**src/rtl/chess_pkg.sv**
```systemverilog
// Shared chess definitions: piece codes, colours, opening position and square indexing.
// Imported by the board controller and by the VGA board renderer.
package chess_pkg;

    localparam logic [2:0] PIECE_NONE   = 3'd0;
    localparam logic [2:0] PIECE_PAWN   = 3'd1;
    localparam logic [2:0] PIECE_KNIGHT = 3'd2;
    localparam logic [2:0] PIECE_BISHOP = 3'd3;
    localparam logic [2:0] PIECE_ROOK   = 3'd4;
    localparam logic [2:0] PIECE_QUEEN  = 3'd5;
    localparam logic [2:0] PIECE_KING   = 3'd6;

    localparam logic COLOR_WHITE = 1'b0;
    localparam logic COLOR_BLACK = 1'b1;

    // Square 63 is the leftmost hex digit, square 0 the rightmost.
    localparam logic [255:0] INIT_BOARD = {
        32'h4236_5324,   // row 7: white back rank
        32'h1111_1111,   // row 6: white pawns
        32'h0000_0000,
        32'h0000_0000,
        32'h0000_0000,
        32'h0000_0000,
        32'h9999_9999,   // row 1: black pawns
        32'hCABE_DBAC    // row 0: black back rank
    };

    function automatic logic [5:0] square_index(input logic [2:0] row, input logic [2:0] col);
        return {row, col};
    endfunction

endpackage

```
**src/rtl/btn_edge_detect.sv**
```systemverilog
// Rising-edge detector for one debounced button level; history resets to 1 so a
// button held through reset does not fire on release of reset.
module btn_edge_detect (
    input  logic CLK,
    input  logic RESET,
    input  logic LEVEL,
    output logic RISE
);

    logic prev_reg;

    always_ff @(posedge CLK or posedge RESET) begin
        if (RESET) begin
            prev_reg <= 1'b1;
        end else begin
            prev_reg <= LEVEL;
        end
    end

    assign RISE = LEVEL & ~prev_reg;

endmodule

```
**src/rtl/board_controller.sv**
```systemverilog
// Chess game-state owner: button events drive cursor, selection and two-cycle
// piece moves on a 64-square board image, with turn order and king-capture end.
module board_controller
    import chess_pkg::*;
#(
    parameter logic [5:0] CURSOR_INIT = 6'd52
) (
    input  logic         CLK,
    input  logic         RESET,
    input  logic         BTN_UP,
    input  logic         BTN_DOWN,
    input  logic         BTN_LEFT,
    input  logic         BTN_RIGHT,
    input  logic         BTN_CENTER,
    output logic [255:0] BOARD,
    output logic [5:0]   CURSOR_ADDR,
    output logic [5:0]   SELECT_ADDR,
    output logic         SELECT_EN,
    output logic         TURN,
    output logic         GAME_OVER,
    output logic         WINNER
);

    localparam logic [2:0] ST_IDLE     = 3'd0;
    localparam logic [2:0] ST_SELECTED = 3'd1;
    localparam logic [2:0] ST_MOVE     = 3'd2;
    localparam logic [2:0] ST_CLEAR    = 3'd3;
    localparam logic [2:0] ST_DONE     = 3'd4;

    // Bit order doubles as priority: lowest index wins.
    logic [4:0] btn_level;
    logic [4:0] btn_rise;
    logic [4:0] evt;

    assign btn_level = {BTN_RIGHT, BTN_LEFT, BTN_DOWN, BTN_UP, BTN_CENTER};

    genvar gi;
    generate
        for (gi = 0; gi < 5; gi++) begin : g_edge
            btn_edge_detect u_edge (
                .CLK   (CLK),
                .RESET (RESET),
                .LEVEL (btn_level[gi]),
                .RISE  (btn_rise[gi])
            );
        end
    endgenerate

    assign evt = btn_rise & (~btn_rise + 5'd1);

    logic [2:0]   state_reg, state_next;
    logic [255:0] board_reg, board_next;
    logic [5:0]   cursor_reg, cursor_next;
    logic [5:0]   select_addr_reg, select_addr_next;
    logic         select_en_reg, select_en_next;
    logic         turn_reg, turn_next;
    logic         game_over_reg, game_over_next;
    logic         winner_reg, winner_next;
    logic [5:0]   src_reg, src_next;
    logic [5:0]   dst_reg, dst_next;
    logic [2:0]   captured_reg, captured_next;

    logic [2:0] cur_row, cur_col;
    logic [3:0] cur_nib, src_nib, moved_nib;
    logic       cur_own;

    assign cur_row = cursor_reg[5:3];
    assign cur_col = cursor_reg[2:0];
    assign cur_nib = board_reg[{cursor_reg, 2'b00} +: 4];
    assign src_nib = board_reg[{src_reg, 2'b00} +: 4];
    assign cur_own = (cur_nib[2:0] != PIECE_NONE) && (cur_nib[3] == turn_reg);

    // Pawns reaching the far rank for their colour become queens.
    always_comb begin
        moved_nib = src_nib;
        if (src_nib[2:0] == PIECE_PAWN &&
            ((src_nib[3] == COLOR_WHITE && dst_reg[5:3] == 3'd0) ||
             (src_nib[3] == COLOR_BLACK && dst_reg[5:3] == 3'd7))) begin
            moved_nib[2:0] = PIECE_QUEEN;
        end
    end

    always_comb begin
        state_next       = state_reg;
        board_next       = board_reg;
        cursor_next      = cursor_reg;
        select_addr_next = select_addr_reg;
        select_en_next   = select_en_reg;
        turn_next        = turn_reg;
        game_over_next   = game_over_reg;
        winner_next      = winner_reg;
        src_next         = src_reg;
        dst_next         = dst_reg;
        captured_next    = captured_reg;

        case (state_reg)
            ST_IDLE, ST_SELECTED: begin
                if (evt[0]) begin
                    if (state_reg == ST_IDLE) begin
                        if (cur_own) begin
                            select_addr_next = cursor_reg;
                            select_en_next   = 1'b1;
                            state_next       = ST_SELECTED;
                        end
                    end else if (cursor_reg == select_addr_reg) begin
                        select_en_next = 1'b0;
                        state_next     = ST_IDLE;
                    end else if (cur_own) begin
                        select_addr_next = cursor_reg;
                    end else begin
                        src_next      = select_addr_reg;
                        dst_next      = cursor_reg;
                        captured_next = cur_nib[2:0];
                        state_next    = ST_MOVE;
                    end
                end else if (evt[1]) begin
                    cursor_next = square_index(cur_row - 3'd1, cur_col);
                end else if (evt[2]) begin
                    cursor_next = square_index(cur_row + 3'd1, cur_col);
                end else if (evt[3]) begin
                    cursor_next = square_index(cur_row, cur_col - 3'd1);
                end else if (evt[4]) begin
                    cursor_next = square_index(cur_row, cur_col + 3'd1);
                end
            end
            ST_MOVE: begin
                board_next[{dst_reg, 2'b00} +: 4] = moved_nib;
                state_next = ST_CLEAR;
            end
            ST_CLEAR: begin
                board_next[{src_reg, 2'b00} +: 4] = 4'h0;
                select_en_next = 1'b0;
                if (captured_reg == PIECE_KING) begin
                    game_over_next = 1'b1;
                    winner_next    = turn_reg;
                    state_next     = ST_DONE;
                end else begin
                    turn_next  = ~turn_reg;
                    state_next = ST_IDLE;
                end
            end
            ST_DONE: begin
                state_next = ST_DONE;
            end
            default: begin
                state_next = ST_IDLE;
            end
        endcase
    end

    always_ff @(posedge CLK or posedge RESET) begin
        if (RESET) begin
            state_reg       <= ST_IDLE;
            board_reg       <= INIT_BOARD;
            cursor_reg      <= CURSOR_INIT;
            select_addr_reg <= 6'd0;
            select_en_reg   <= 1'b0;
            turn_reg        <= COLOR_WHITE;
            game_over_reg   <= 1'b0;
            winner_reg      <= 1'b0;
            src_reg         <= 6'd0;
            dst_reg         <= 6'd0;
            captured_reg    <= PIECE_NONE;
        end else begin
            state_reg       <= state_next;
            board_reg       <= board_next;
            cursor_reg      <= cursor_next;
            select_addr_reg <= select_addr_next;
            select_en_reg   <= select_en_next;
            turn_reg        <= turn_next;
            game_over_reg   <= game_over_next;
            winner_reg      <= winner_next;
            src_reg         <= src_next;
            dst_reg         <= dst_next;
            captured_reg    <= captured_next;
        end
    end

    assign BOARD       = board_reg;
    assign CURSOR_ADDR = cursor_reg;
    assign SELECT_ADDR = select_addr_reg;
    assign SELECT_EN   = select_en_reg;
    assign TURN        = turn_reg;
    assign GAME_OVER   = game_over_reg;
    assign WINNER      = winner_reg;

endmodule

```
**config.mk**
```make
export PLATFORM = ihp-sg13g2
export DESIGN_NAME = board_controller
export DESIGN_NICKNAME = d
export VERILOG_FILES = /design/src/rtl/chess_pkg.sv /design/src/rtl/btn_edge_detect.sv /design/src/rtl/board_controller.sv
export SDC_FILE = /design/constraint.sdc
export NUM_CORES = 1
export LEC_CHECK = 0
export ABC_AREA = 1
export BUFFER_PORTS_ARGS = -buffer_cell sg13g2_buf_2
export CORE_ASPECT_RATIO = 1.2
export CORE_MARGIN = 24
export CORE_UTILIZATION = 49
export CTS_BUF_LIST = sg13g2_buf_8
export DETAILED_ROUTE_END_ITERATION = 12
export GPL_TIMING_DRIVEN = 0
export PLACE_DENSITY = 0.79
export SLEW_MARGIN = 25
export SYNTH_ARGS = -nofsm -noshare
export SYNTH_HDL_FRONTEND = slang
export SYNTH_HIERARCHICAL = 1
export SYNTH_SLANG_ARGS = --single-unit
```
**constraint.sdc**
```tcl
create_clock -name CLK -period 7.8 [get_ports CLK]
set_clock_uncertainty 0.1 [all_clocks]
set_input_delay 1.17 -clock CLK [delete_from_list [all_inputs] [get_ports CLK]]
set_output_delay 1.17 -clock CLK [all_outputs]
set_load 0.005 [all_outputs]
```
Word level (Yosys, flattened, before mapping)
Cells that the tools add are included.
- register bits after elaboration: 295
- add/subtract/negate cells: 7
- reductions and logical operators: 21
- multiplexer cells: 23
- equality and inequality tests: 14
- shift-type cells: 6
- bitwise gates (word level): 21
- operators by type and width (kind ; number):
    bitwise mux 256 bit ; 2
    one-hot mux 256 bit (2 select lines) ; 1
    variable shift 4 x 10 -> 256 bit (first input constant) ; 2
    variable part select 256 x 9 -> 4 bit ; 2
    variable part select 4 x 10 -> 256 bit ; 1
    variable part select 4 x 10 -> 256 bit (first input constant) ; 1
    2-to-1 mux 6 bit ; 5
    2-to-1 mux 3 bit ; 9
    negation 8 -> 10 bit ; 2
    inverter 1 bit ; 14
    one-hot mux 3 bit (4 select lines) ; 1
    AND reduction 5 bit ; 2
    == test 3 bit (second input constant) ; 3
    AND reduction 3 bit ; 3
    nonzero test 2 bit ; 4
    adder 3 x 1 -> 3 bit (second input constant) ; 2
    == test 3 x 1 -> 1 bit (second input constant) ; 2
    == test 3 x 2 -> 1 bit (second input constant) ; 2
    == test 6 bit ; 1
    logical NOT 3 bit ; 2
    inequality test 3 bit (second input constant) ; 2
    subtractor 3 x 1 -> 3 bit (second input constant) ; 2
    adder 5 x 1 -> 5 bit (second input constant) ; 1
    bitwise AND 1 bit ; 5
    other kinds (13) ; 21

Logic depth before layout (Yosys ltp)
Gate-level depths: netlist of the first run.
- depth in word-level cells: 9
- depth in mapped cells: 21

Cells and area by module
The synthesis of the first run kept the hierarchy.
- by module, submodules not included (module ; area an instance (um2) ; instances ; cells an instance):
    board_controller ; 34802.5 ; 1 ; 2616
    btn_edge_detect ; 78.0 ; 5 ; 5

Worst setup path after synthesis of the first run
OpenSTA, ideal clock, no wires.
- path kind: input to register
- start point: in BTN_CENTER
- end point: reg cursor_reg[2] (netlist: CURSOR_ADDR[2])
- arrival time: 1843 ps
- setup time: 127 ps
- stages on the path: 7
- setup slack: 5730 ps
- path buffers: 1
- path through: nand2_2 -> inv_2 -> buf_1 -> nor4_1 -> a21oi_1 -> o21ai_1 -> xnor2_1
- longest elaborated chain between the ends: 6
- ends and longest elaborated chain (item ; line ; source):
    start, declared ; board_controller.sv:14 ; input logic BTN_CENTER,
    bitwise AND 1 bit (*) ; btn_edge_detect.sv:20 ; assign RISE = LEVEL & ~prev_reg;
    net btn_rise[0] ; board_controller.sv:32 ; logic [4:0] btn_rise;
    inverter 5 bit ; board_controller.sv:49 ; assign evt = btn_rise & (~btn_rise + 5'd1);
    adder 5 x 1 -> 5 bit ; board_controller.sv:49 ;
    bitwise AND 5 bit (*) ; board_controller.sv:49 ;
    nonzero test 2 bit (no source line) or inverter 1 bit (tied branches) ; -- ;
    AND reduction 5 bit (no source line) ; -- ;
    end signal, assigned ; board_controller.sv:167 ; cursor_reg <= cursor_next;
    end, declared ; board_controller.sv:53 ; logic [5:0] cursor_reg, cursor_next;
Mark *: on every way through the listed nets, which the timed path passes. The rest lies on a longest branch.
A chain may end at the register's enable or synchronous reset.

Worst setup path in the final report of the first run
- start point: reg src_reg[0]
- end point: reg board_reg[253] (netlist: BOARD[253])
- longest elaborated chain between the ends: 9
- ends and longest elaborated chain (item ; line ; source):
    start, declared ; board_controller.sv:59 ; logic [5:0] src_reg, src_next;
    start signal, assigned ; board_controller.sv:173 ; src_reg <= src_next;
    variable part select 256 x 9 -> 4 bit ; board_controller.sv:70 ; assign src_nib = board_reg[{src_reg, 2'b00} +: 4];
    inverter 1 bit ; board_controller.sv:77 ; ((src_nib[3] == COLOR_WHITE && dst_reg[5:3] == 3'd0) ||
    logical AND 1 bit ; board_controller.sv:77 ;
    logical OR 1 bit ; board_controller.sv:77 ;
    logical AND 1 bit ; board_controller.sv:76 ; if (src_nib[2:0] == PIECE_PAWN &&
    2-to-1 mux 3 bit ; board_controller.sv:76 ;
    variable part select 4 x 10 -> 256 bit ; board_controller.sv:127 ; board_next[{dst_reg, 2'b00} +: 4] = moved_nib;
    bitwise mux 256 bit ; board_controller.sv:127 ;
    one-hot mux 256 bit (2 select lines) (*) ; board_controller.sv:96 ; case (state_reg)
    end signal, assigned ; board_controller.sv:166 ; board_reg <= board_next;
    end, declared ; board_controller.sv:52 ; logic [255:0] board_reg, board_next;
Every way passes the cells marked *; elsewhere a longest branch is shown, timed or not.

==> summary.md, run 1 <==
| Metric | Value |
|---|---|
| Status | finished with violations |
| Failing checks | design-rule violations |
| Leak Pwr | 2120 nW |
| Tightest Hold Check Type | reg -> reg |
| CP arrival | 4.39 ns |
| Main area contributors after synthesis | dfrbpq_1 41%, nand2_1 11%, o21ai_1 7.0%, nand3_1 5.5%, a21oi_1 5.1% |
| Die height | 341.6 um |
| Largest net degree at the start of global routing | 9 |
| Antenna diode count | 0 |
| Count of cell types in the netlist | 37 |
| RSZ-0062 raised after global routing | false |
| Drt wl/cell | 46.39 um |
| Crit path buffers/inverters | 12 |
| Seq/Total Area, Yosys | 0.4106 |
| Initial antenna violation count | 0 |
| PostCTS Resize Cnt | 0 |
| Via density | 7.715 |
| Commonest cells in the synthesized netlist | 533 x nand2_1, 322 x inv_1, 295 x dfrbpq_1 |
| Clock transition at path regs | approximately 0.030 ns |
| Syn Inst Count | 2641 |
| Syn Area/Cell | 13.33 um^2 |
| Final Setup Violations | 0 |
| Worst hold slack | roughly 0.2 ns |
| Critical path origin | src_reg[0] |
| Setup bufs post-CTS | 0 |
| Worst rel slew slack | 0.7742 |
| P&R area growth vs syn | 14.45% |
| Fin crit share | 0.5532 |
| Routed via count | 24390 |
| Root Buffer | buf_8 |
| Max Cap Viol | 0 |
| # Taps | 0 |
| Max FFs per register | 256 |
| # H-tree levels | 3 |
| Crit path max fanout | 8 |
| Clk sink count | 295 |
| Synth area leader | dfrbpq_1 |
| Final hold violations | 0 |
| Max-fanout violation count | 0 |
| Peak supply drop | 5723 uV |
| Fmax | 231.8 MHz |
| Hold path startpoint | GAME_OVER |
| Crit path max-delay family | buffers and inverters |
| CTS tree | done |
| Total Routing Usage GR | 0.1854 |
| RePlAce Congestion | 0.7719 |
| Reg2Reg Launch Point | src_reg[0] |
| Drt total wl | 146.6 mm |
| DRC violations left | 2 |
| I/O pin cnt | 279 |
| Crit-path cells | buf_16 -> buf_1 -> nand2_2 -> buf_16 -> buf_1 -> inv_16 -> buf_16 -> buf_1 -> buf_16 -> buf_1 -> a22oi_1 -> nand3_1 -> nand3_1 -> nand3_1 -> nand3_1 -> nand2_2 -> nand2_2 -> inv_1 -> buf_8 -> buf_1 -> nand2_1 -> nor2_1 -> nand2_1 -> o21ai_1 |
| CP max stage cell | buf_1 |
| Seq cells post-synth | 295 |
| Placed cells | slightly above 3000 |
| Yosys Warn Count | 8 |
| CP Class | reg -> reg |
| Top FF cell, synth | dfrbpq_1 |
| Synth Cell Area | 35200 um^2 |
| PwrDens | 167.0 nW/um^2 |
| ANT nets after route | 0 |
| Nets | 3165 |
| Most frequent cell on the critical path | buf_1 |
| Longest Clk Path Bufs | 3 |
| Vias in the first global route | roughly 22000 |
| Post-DP HPWL | 124.6 mm |
| Number of cell rows | 77 |
| Yosys top cell area share | 0.4106 |
| Crit start category | flop |
| Total core area | 71110 um^2 |
| Post-CTS Hold Buffers | 0 |
| Crit-path max cell delay | 0.33 ns |
| WP data required | just under 8 ns |
| Chip Width | 292.7 um |
| DRT iter0 DRCs | 3925 |
| Post-synth net total | 2648 |
| Initial DRT Pass Iterations | 13 |
| Slew @ Worst Pin | 0.5662 ns |
| GRT overflow | 0 |
| Starting density of the core | 0.4950 |
| Die ar. | 99970 um^2 |
| Global-route wire length before repair | 197.0 mm |
| TritonCTS Buffers | 47 |
| Skew-Pair Late Insertion Delay | 0.32 ns |
| Port bufs | 278 |
| Leading cell type by number of instances after synthesis | nand2_1 |
| Final Max Tran Viols | 0 |
| Crit. End Element | flop |
| Post-Layout Cell Count | around 3200 |
| Final min period | 4.315 ns |
| Fin util | 0.5665 |
| Final TNS setup | 0 ns |
| Share of cells above drive strength 1 | 0.1794 |
-- where the power goes --
part           switching (W)  total, W  internal [W]
sequential          0.000104   0.00242       0.00232
clock               0.000409  0.000878      0.000467
combinational        0.00239   0.00343       0.00104
total                0.00290   0.00673       0.00383
-- final timing paths --
| path | slack (ns) | endpoint | cells past startpoint |
|---|---|---|---|
| min in group asynchronous | 1.00 | g_edge[4].u_edge/prev_reg | 2 |
| worst max register to register | 3.49 | BOARD[253] | 24 |
| worst min-delay path | 0.20 | GAME_OVER | 1 |
| max in group asynchronous | 4.81 | BOARD[168] | 8 |
| worst min register to register | 0.20 | GAME_OVER | 1 |
| worst max-delay path | 3.49 | BOARD[253] | 24 |
-- cell usage in the layout, fill, tap and decap left out, types with 19 or more instances in the layout --
cell / synthesis / layout
nor3_1: 48 / 48
buf_4: 46 / 46
buf_1: 40 / 230
nor2b_1: 26 / 26
nor2_1: 198 / 198
inv_2: 18 / 19
a21oi_1: 196 / 196
nand4_1: 46 / 46
nor2_2: 37 / 37
buf_2: 37 / 315
nand2b_1: 25 / 25
inv_1: 322 / 323
o21ai_1: 273 / 273
nand2_1: 533 / 533
a22oi_1: 130 / 130
nand3_1: 212 / 212
buf_8: 36 / 85
nand2_2: 25 / 25
dfrbpq_1: 295 / 295
-- through the flow --
step                worst slack (ns)  total power [W]  instance area [um^2]
CTS                            3.731         0.006461                 40290
floorplan                      1.430         0.004211                 35200
finish                         3.485         0.006727                 40290
detailed placement             3.743         0.005609                 39100
global route                   3.424         0.006785                 40290
global placement             -0.4092         0.005345                 37720
-- cell families after synthesis --
| kind of cell | after synthesis | synth area share |
|---|---|---|
| buffers and inverters | 525 | 0.1365 |
| DFF | 295 | 0.4106 |
| AOI/OAI and AO/OA | 620 | 0.1691 |
| muxes | 3 | 0.001547 |
| and+or+nand+nor | 1184 | 0.2765 |
| xor gates and xnor gates | 14 | 0.005774 |
-- layer usage --
metal   wire [um]  vias up  part of all wire  global-route usage
Metal2      51960    10880              0.35              0.3834
Metal5       6147        -             0.042            0.009494
Metal3      57770     2730              0.39              0.2757
Metal1          -    10010                 -                   -
Metal4      30740      765              0.21             0.09155
-- area by class of cell --
type                            count  area (um^2)
Clock inverter                      3        30.84
Buffer                            172         2732
Multi-Input combinational cell   1821        15940
Fill cell                        4109        30830
Clock buffer                       49         1156
Sequential cell                   295        14450
Inverter                          353         2070
Timing Repair Buffer              468         3901
No activity file was read; power rests on OpenSTA's default activity.
==> run 2: changes to the inputs <==
--- a/config.mk
+++ b/config.mk
@@ -13,7 +13,7 @@
 export CTS_BUF_LIST = sg13g2_buf_8
 export DETAILED_ROUTE_END_ITERATION = 12
 export GPL_TIMING_DRIVEN = 0
-export PLACE_DENSITY = 0.79
+export PLACE_DENSITY = 0.82
 export SLEW_MARGIN = 25
 export SYNTH_ARGS = -nofsm -noshare
 export SYNTH_HDL_FRONTEND = slang
==> constraint.sdc (replaced) <==
create_clock -name CLK -period 3.7 [get_ports CLK]
set_clock_uncertainty 0.1 [all_clocks]
set_input_delay 0.555 -clock CLK [delete_from_list [all_inputs] [get_ports CLK]]
set_output_delay 0.555 -clock CLK [all_outputs]
set_load 0.005 [all_outputs]
==> summary.md, run 2 (synthesis gave the netlist of run 1 again) <==
| Metric | Value |
|---|---|
| CTS tree | done |
| Slew @ Worst Pin | 0.5307 ns |
| Chip Width | between 200 and 300 um |
| Skew-Pair Late Insertion Delay | a little over 0.3 ns |
| CP Class | reg -> reg |
| Final Setup Violations | 0 |
| # Taps | 0 |
| Reg2Reg Launch Point | src_reg[0] |
| Nets | 3162 |
| Global-route wire length before repair | 196.0 mm |
| Clock transition at path regs | about 0.030 ns |
| I/O pin cnt | 279 |
| Final Max Tran Viols | 0 |
| Post-CTS Hold Buffers | 0 |
| Crit. End Element | flop |
| Vias in the first global route | 21850 |
| Pint | 0.008065 W |
| DRC violations left | 0 |
| Root Buffer | buf_8 |
| WP data required | 3.76 ns |
| Overall Power | roughly 0.014 W |
| Port bufs | 278 |
| Max-fanout violation count | 0 |
| Routed via count | 24560 |
| Initial antenna violation count | 0 |
| Tightest Hold Check Type | reg -> reg |
| Crit-path cells | buf_16 -> buf_2 -> nand2_2 -> buf_16 -> buf_2 -> inv_16 -> buf_16 -> buf_2 -> buf_16 -> buf_2 -> a22oi_1 -> nand3_1 -> nand3_1 -> nand3_1 -> nand3_1 -> nand2_2 -> nand2_2 -> inv_1 -> buf_8 -> buf_2 -> nand2_1 -> nor2_1 -> nand2_1 -> o21ai_1 |
| Max FFs per register | 256 |
| Clk sink count | 295 |
| Routed wire length on Metal3 | 57.58 mm |
| P&R area growth vs syn | 14.42% |
| Initial DRT Pass Iterations | 9 |
| CP arrival | 3.73 ns |
| RSZ-0062 raised after global routing | false |
| CP max stage cell | dfrbpq_1 |
| Largest net degree at the start of global routing | 9 |
| Metal4 routed WL | between 30 and 40 mm |
| Fin util | 0.5663 |
| Gate power share | 0.509 |
| Fmax | about 270 MHz |
| Leak Pwr | 2138 nW |
| Psw | 0.006083 W |
| ANT nets after route | 0 |
| Clk pwr share | 0.129 |
| Share of cells above drive strength 1 | 0.1825 |
| Metal2 WL | between 50 and 60 mm |
| Most frequent cells in the layout | 533 x nand2_1, 322 x inv_1, 321 x buf_2 |
| RePlAce Congestion | 0.7858 |
| GRT overflow | 0 |
| Commonest non-fill, non-tap cell in the layout | nand2_1 |
| Fin crit share | 0.9926 |
| DRT iter0 DRCs | 4434 |
| Switch share | 0.4299 |
| Max Cap Viol | 0 |
| Post-Layout Cell Count | 3157 |
| TritonCTS Buffers | 46 |
| Final hold violations | 0 |
| Crit-path max cell delay | 0.27 ns |
| Crit path max fanout | 8 |
| Number of cell rows | 77 |
| Post-DP HPWL | 124.0 mm |
| Starting density of the core | 0.4950 |
| PwrDens | between 300 and 400 nW/um^2 |
| Sequential share of power | 0.361 |
| Peak supply drop | 9982 uV |
| Highest metal used | Metal5 |
| Setup bufs post-CTS | 0 |
| Die ar. | ~100000 um^2 |
| Antenna diode count | 0 |
| Status | completed |
| Crit start category | flop |
| Drt total wl | 146.7 mm |
| Hold path startpoint | GAME_OVER |
| Die height | roughly 340 um |
| Total Routing Usage GR | 0.1841 |
| # H-tree levels | 3 |
| Total core area | 71110 um^2 |
| Critical path origin | src_reg[0] |
| Drt wl/cell | 46.47 um |
| Final min period | 3.673 ns |
| Via density | roughly 8 |
| Most frequent cell on the critical path | buf_2 |
| Worst rel slew slack | 0.7883 |
| Placed cells | approximately 3100 |
| Worst hold slack | about 0.18 ns |
| Longest Clk Path Bufs | 3 |
| Final TNS setup | 0 ns |
[run 2: path summary, 6_finish.rpt]
kind	end	slack (ns)	cells past startpoint
max in group asynchronous	BOARD[170]	1.59	7
hold / removal	GAME_OVER	0.18	1
setup reg to reg	BOARD[105]	0.03	24
setup / recovery	BOARD[105]	0.03	24
hold reg to reg	GAME_OVER	0.18	1
min in group asynchronous	g_edge[3].u_edge/prev_reg	0.39	2
[run 2: worst max-delay path: cells and delay by family, from the launching register on]
| family | cells | cell delay, ns |
|---|---|---|
| AO/OA/AOI/OAI | 2 | 0.21 |
| buffers and inverters | 12 | 1.69 |
| flip-flops | 1 | 0.27 |
| AND/OR/NAND/NOR | 10 | 1.25 |
[run 2: layout make-up]
type	count	area [um^2]
Clock buffer	49	1156
Sequential cell	295	14450
Multi-Input combinational cell	1821	15960
Timing Repair Buffer	466	3897
Buffer	172	2732
Fill cell	4020	30840
Clock inverter	1	5.443
Inverter	353	2072
[run 2: through the flow]
stage          worst slack, ns  cell area [um^2]
2_1_floorplan           0.3648             35200
3_3_place_gp           -0.7338             37720
3_5_place_dp           -0.3712             39090
4_1_cts                0.04328             40270
5_1_grt                0.01768             40270
6_report               0.02739             40270
[run 2: routing by layer]
| metal | up-vias | track usage |
|---|---|---|
| Metal1 | 9996 | - |
| Metal2 | 10830 | 0.3755 |
| Metal3 | 2924 | 0.2760 |
| Metal4 | 810 | 0.09843 |
| Metal5 | - | 0.005524 |
[run 2: power by group through the flow]
stage	clock, W	combinational [W]	sequential (W)
after global placement	0	0.00601	0.00517
after detailed placement	0	0.00665	0.00514
after global routing	0.00191	0.00724	0.00513
final	0.00183	0.00721	0.00511
after floorplan	0	0.00376	0.00508
after CTS	0.00179	0.00668	0.00510
[run 2: repair_timing]
item / in CTS / in global routing
pin swaps: 0 / 1
resized for setup: 7 / 3
hold endpoints to repair: 0 / 0
endpoints found under the setup margin: 81 / 63
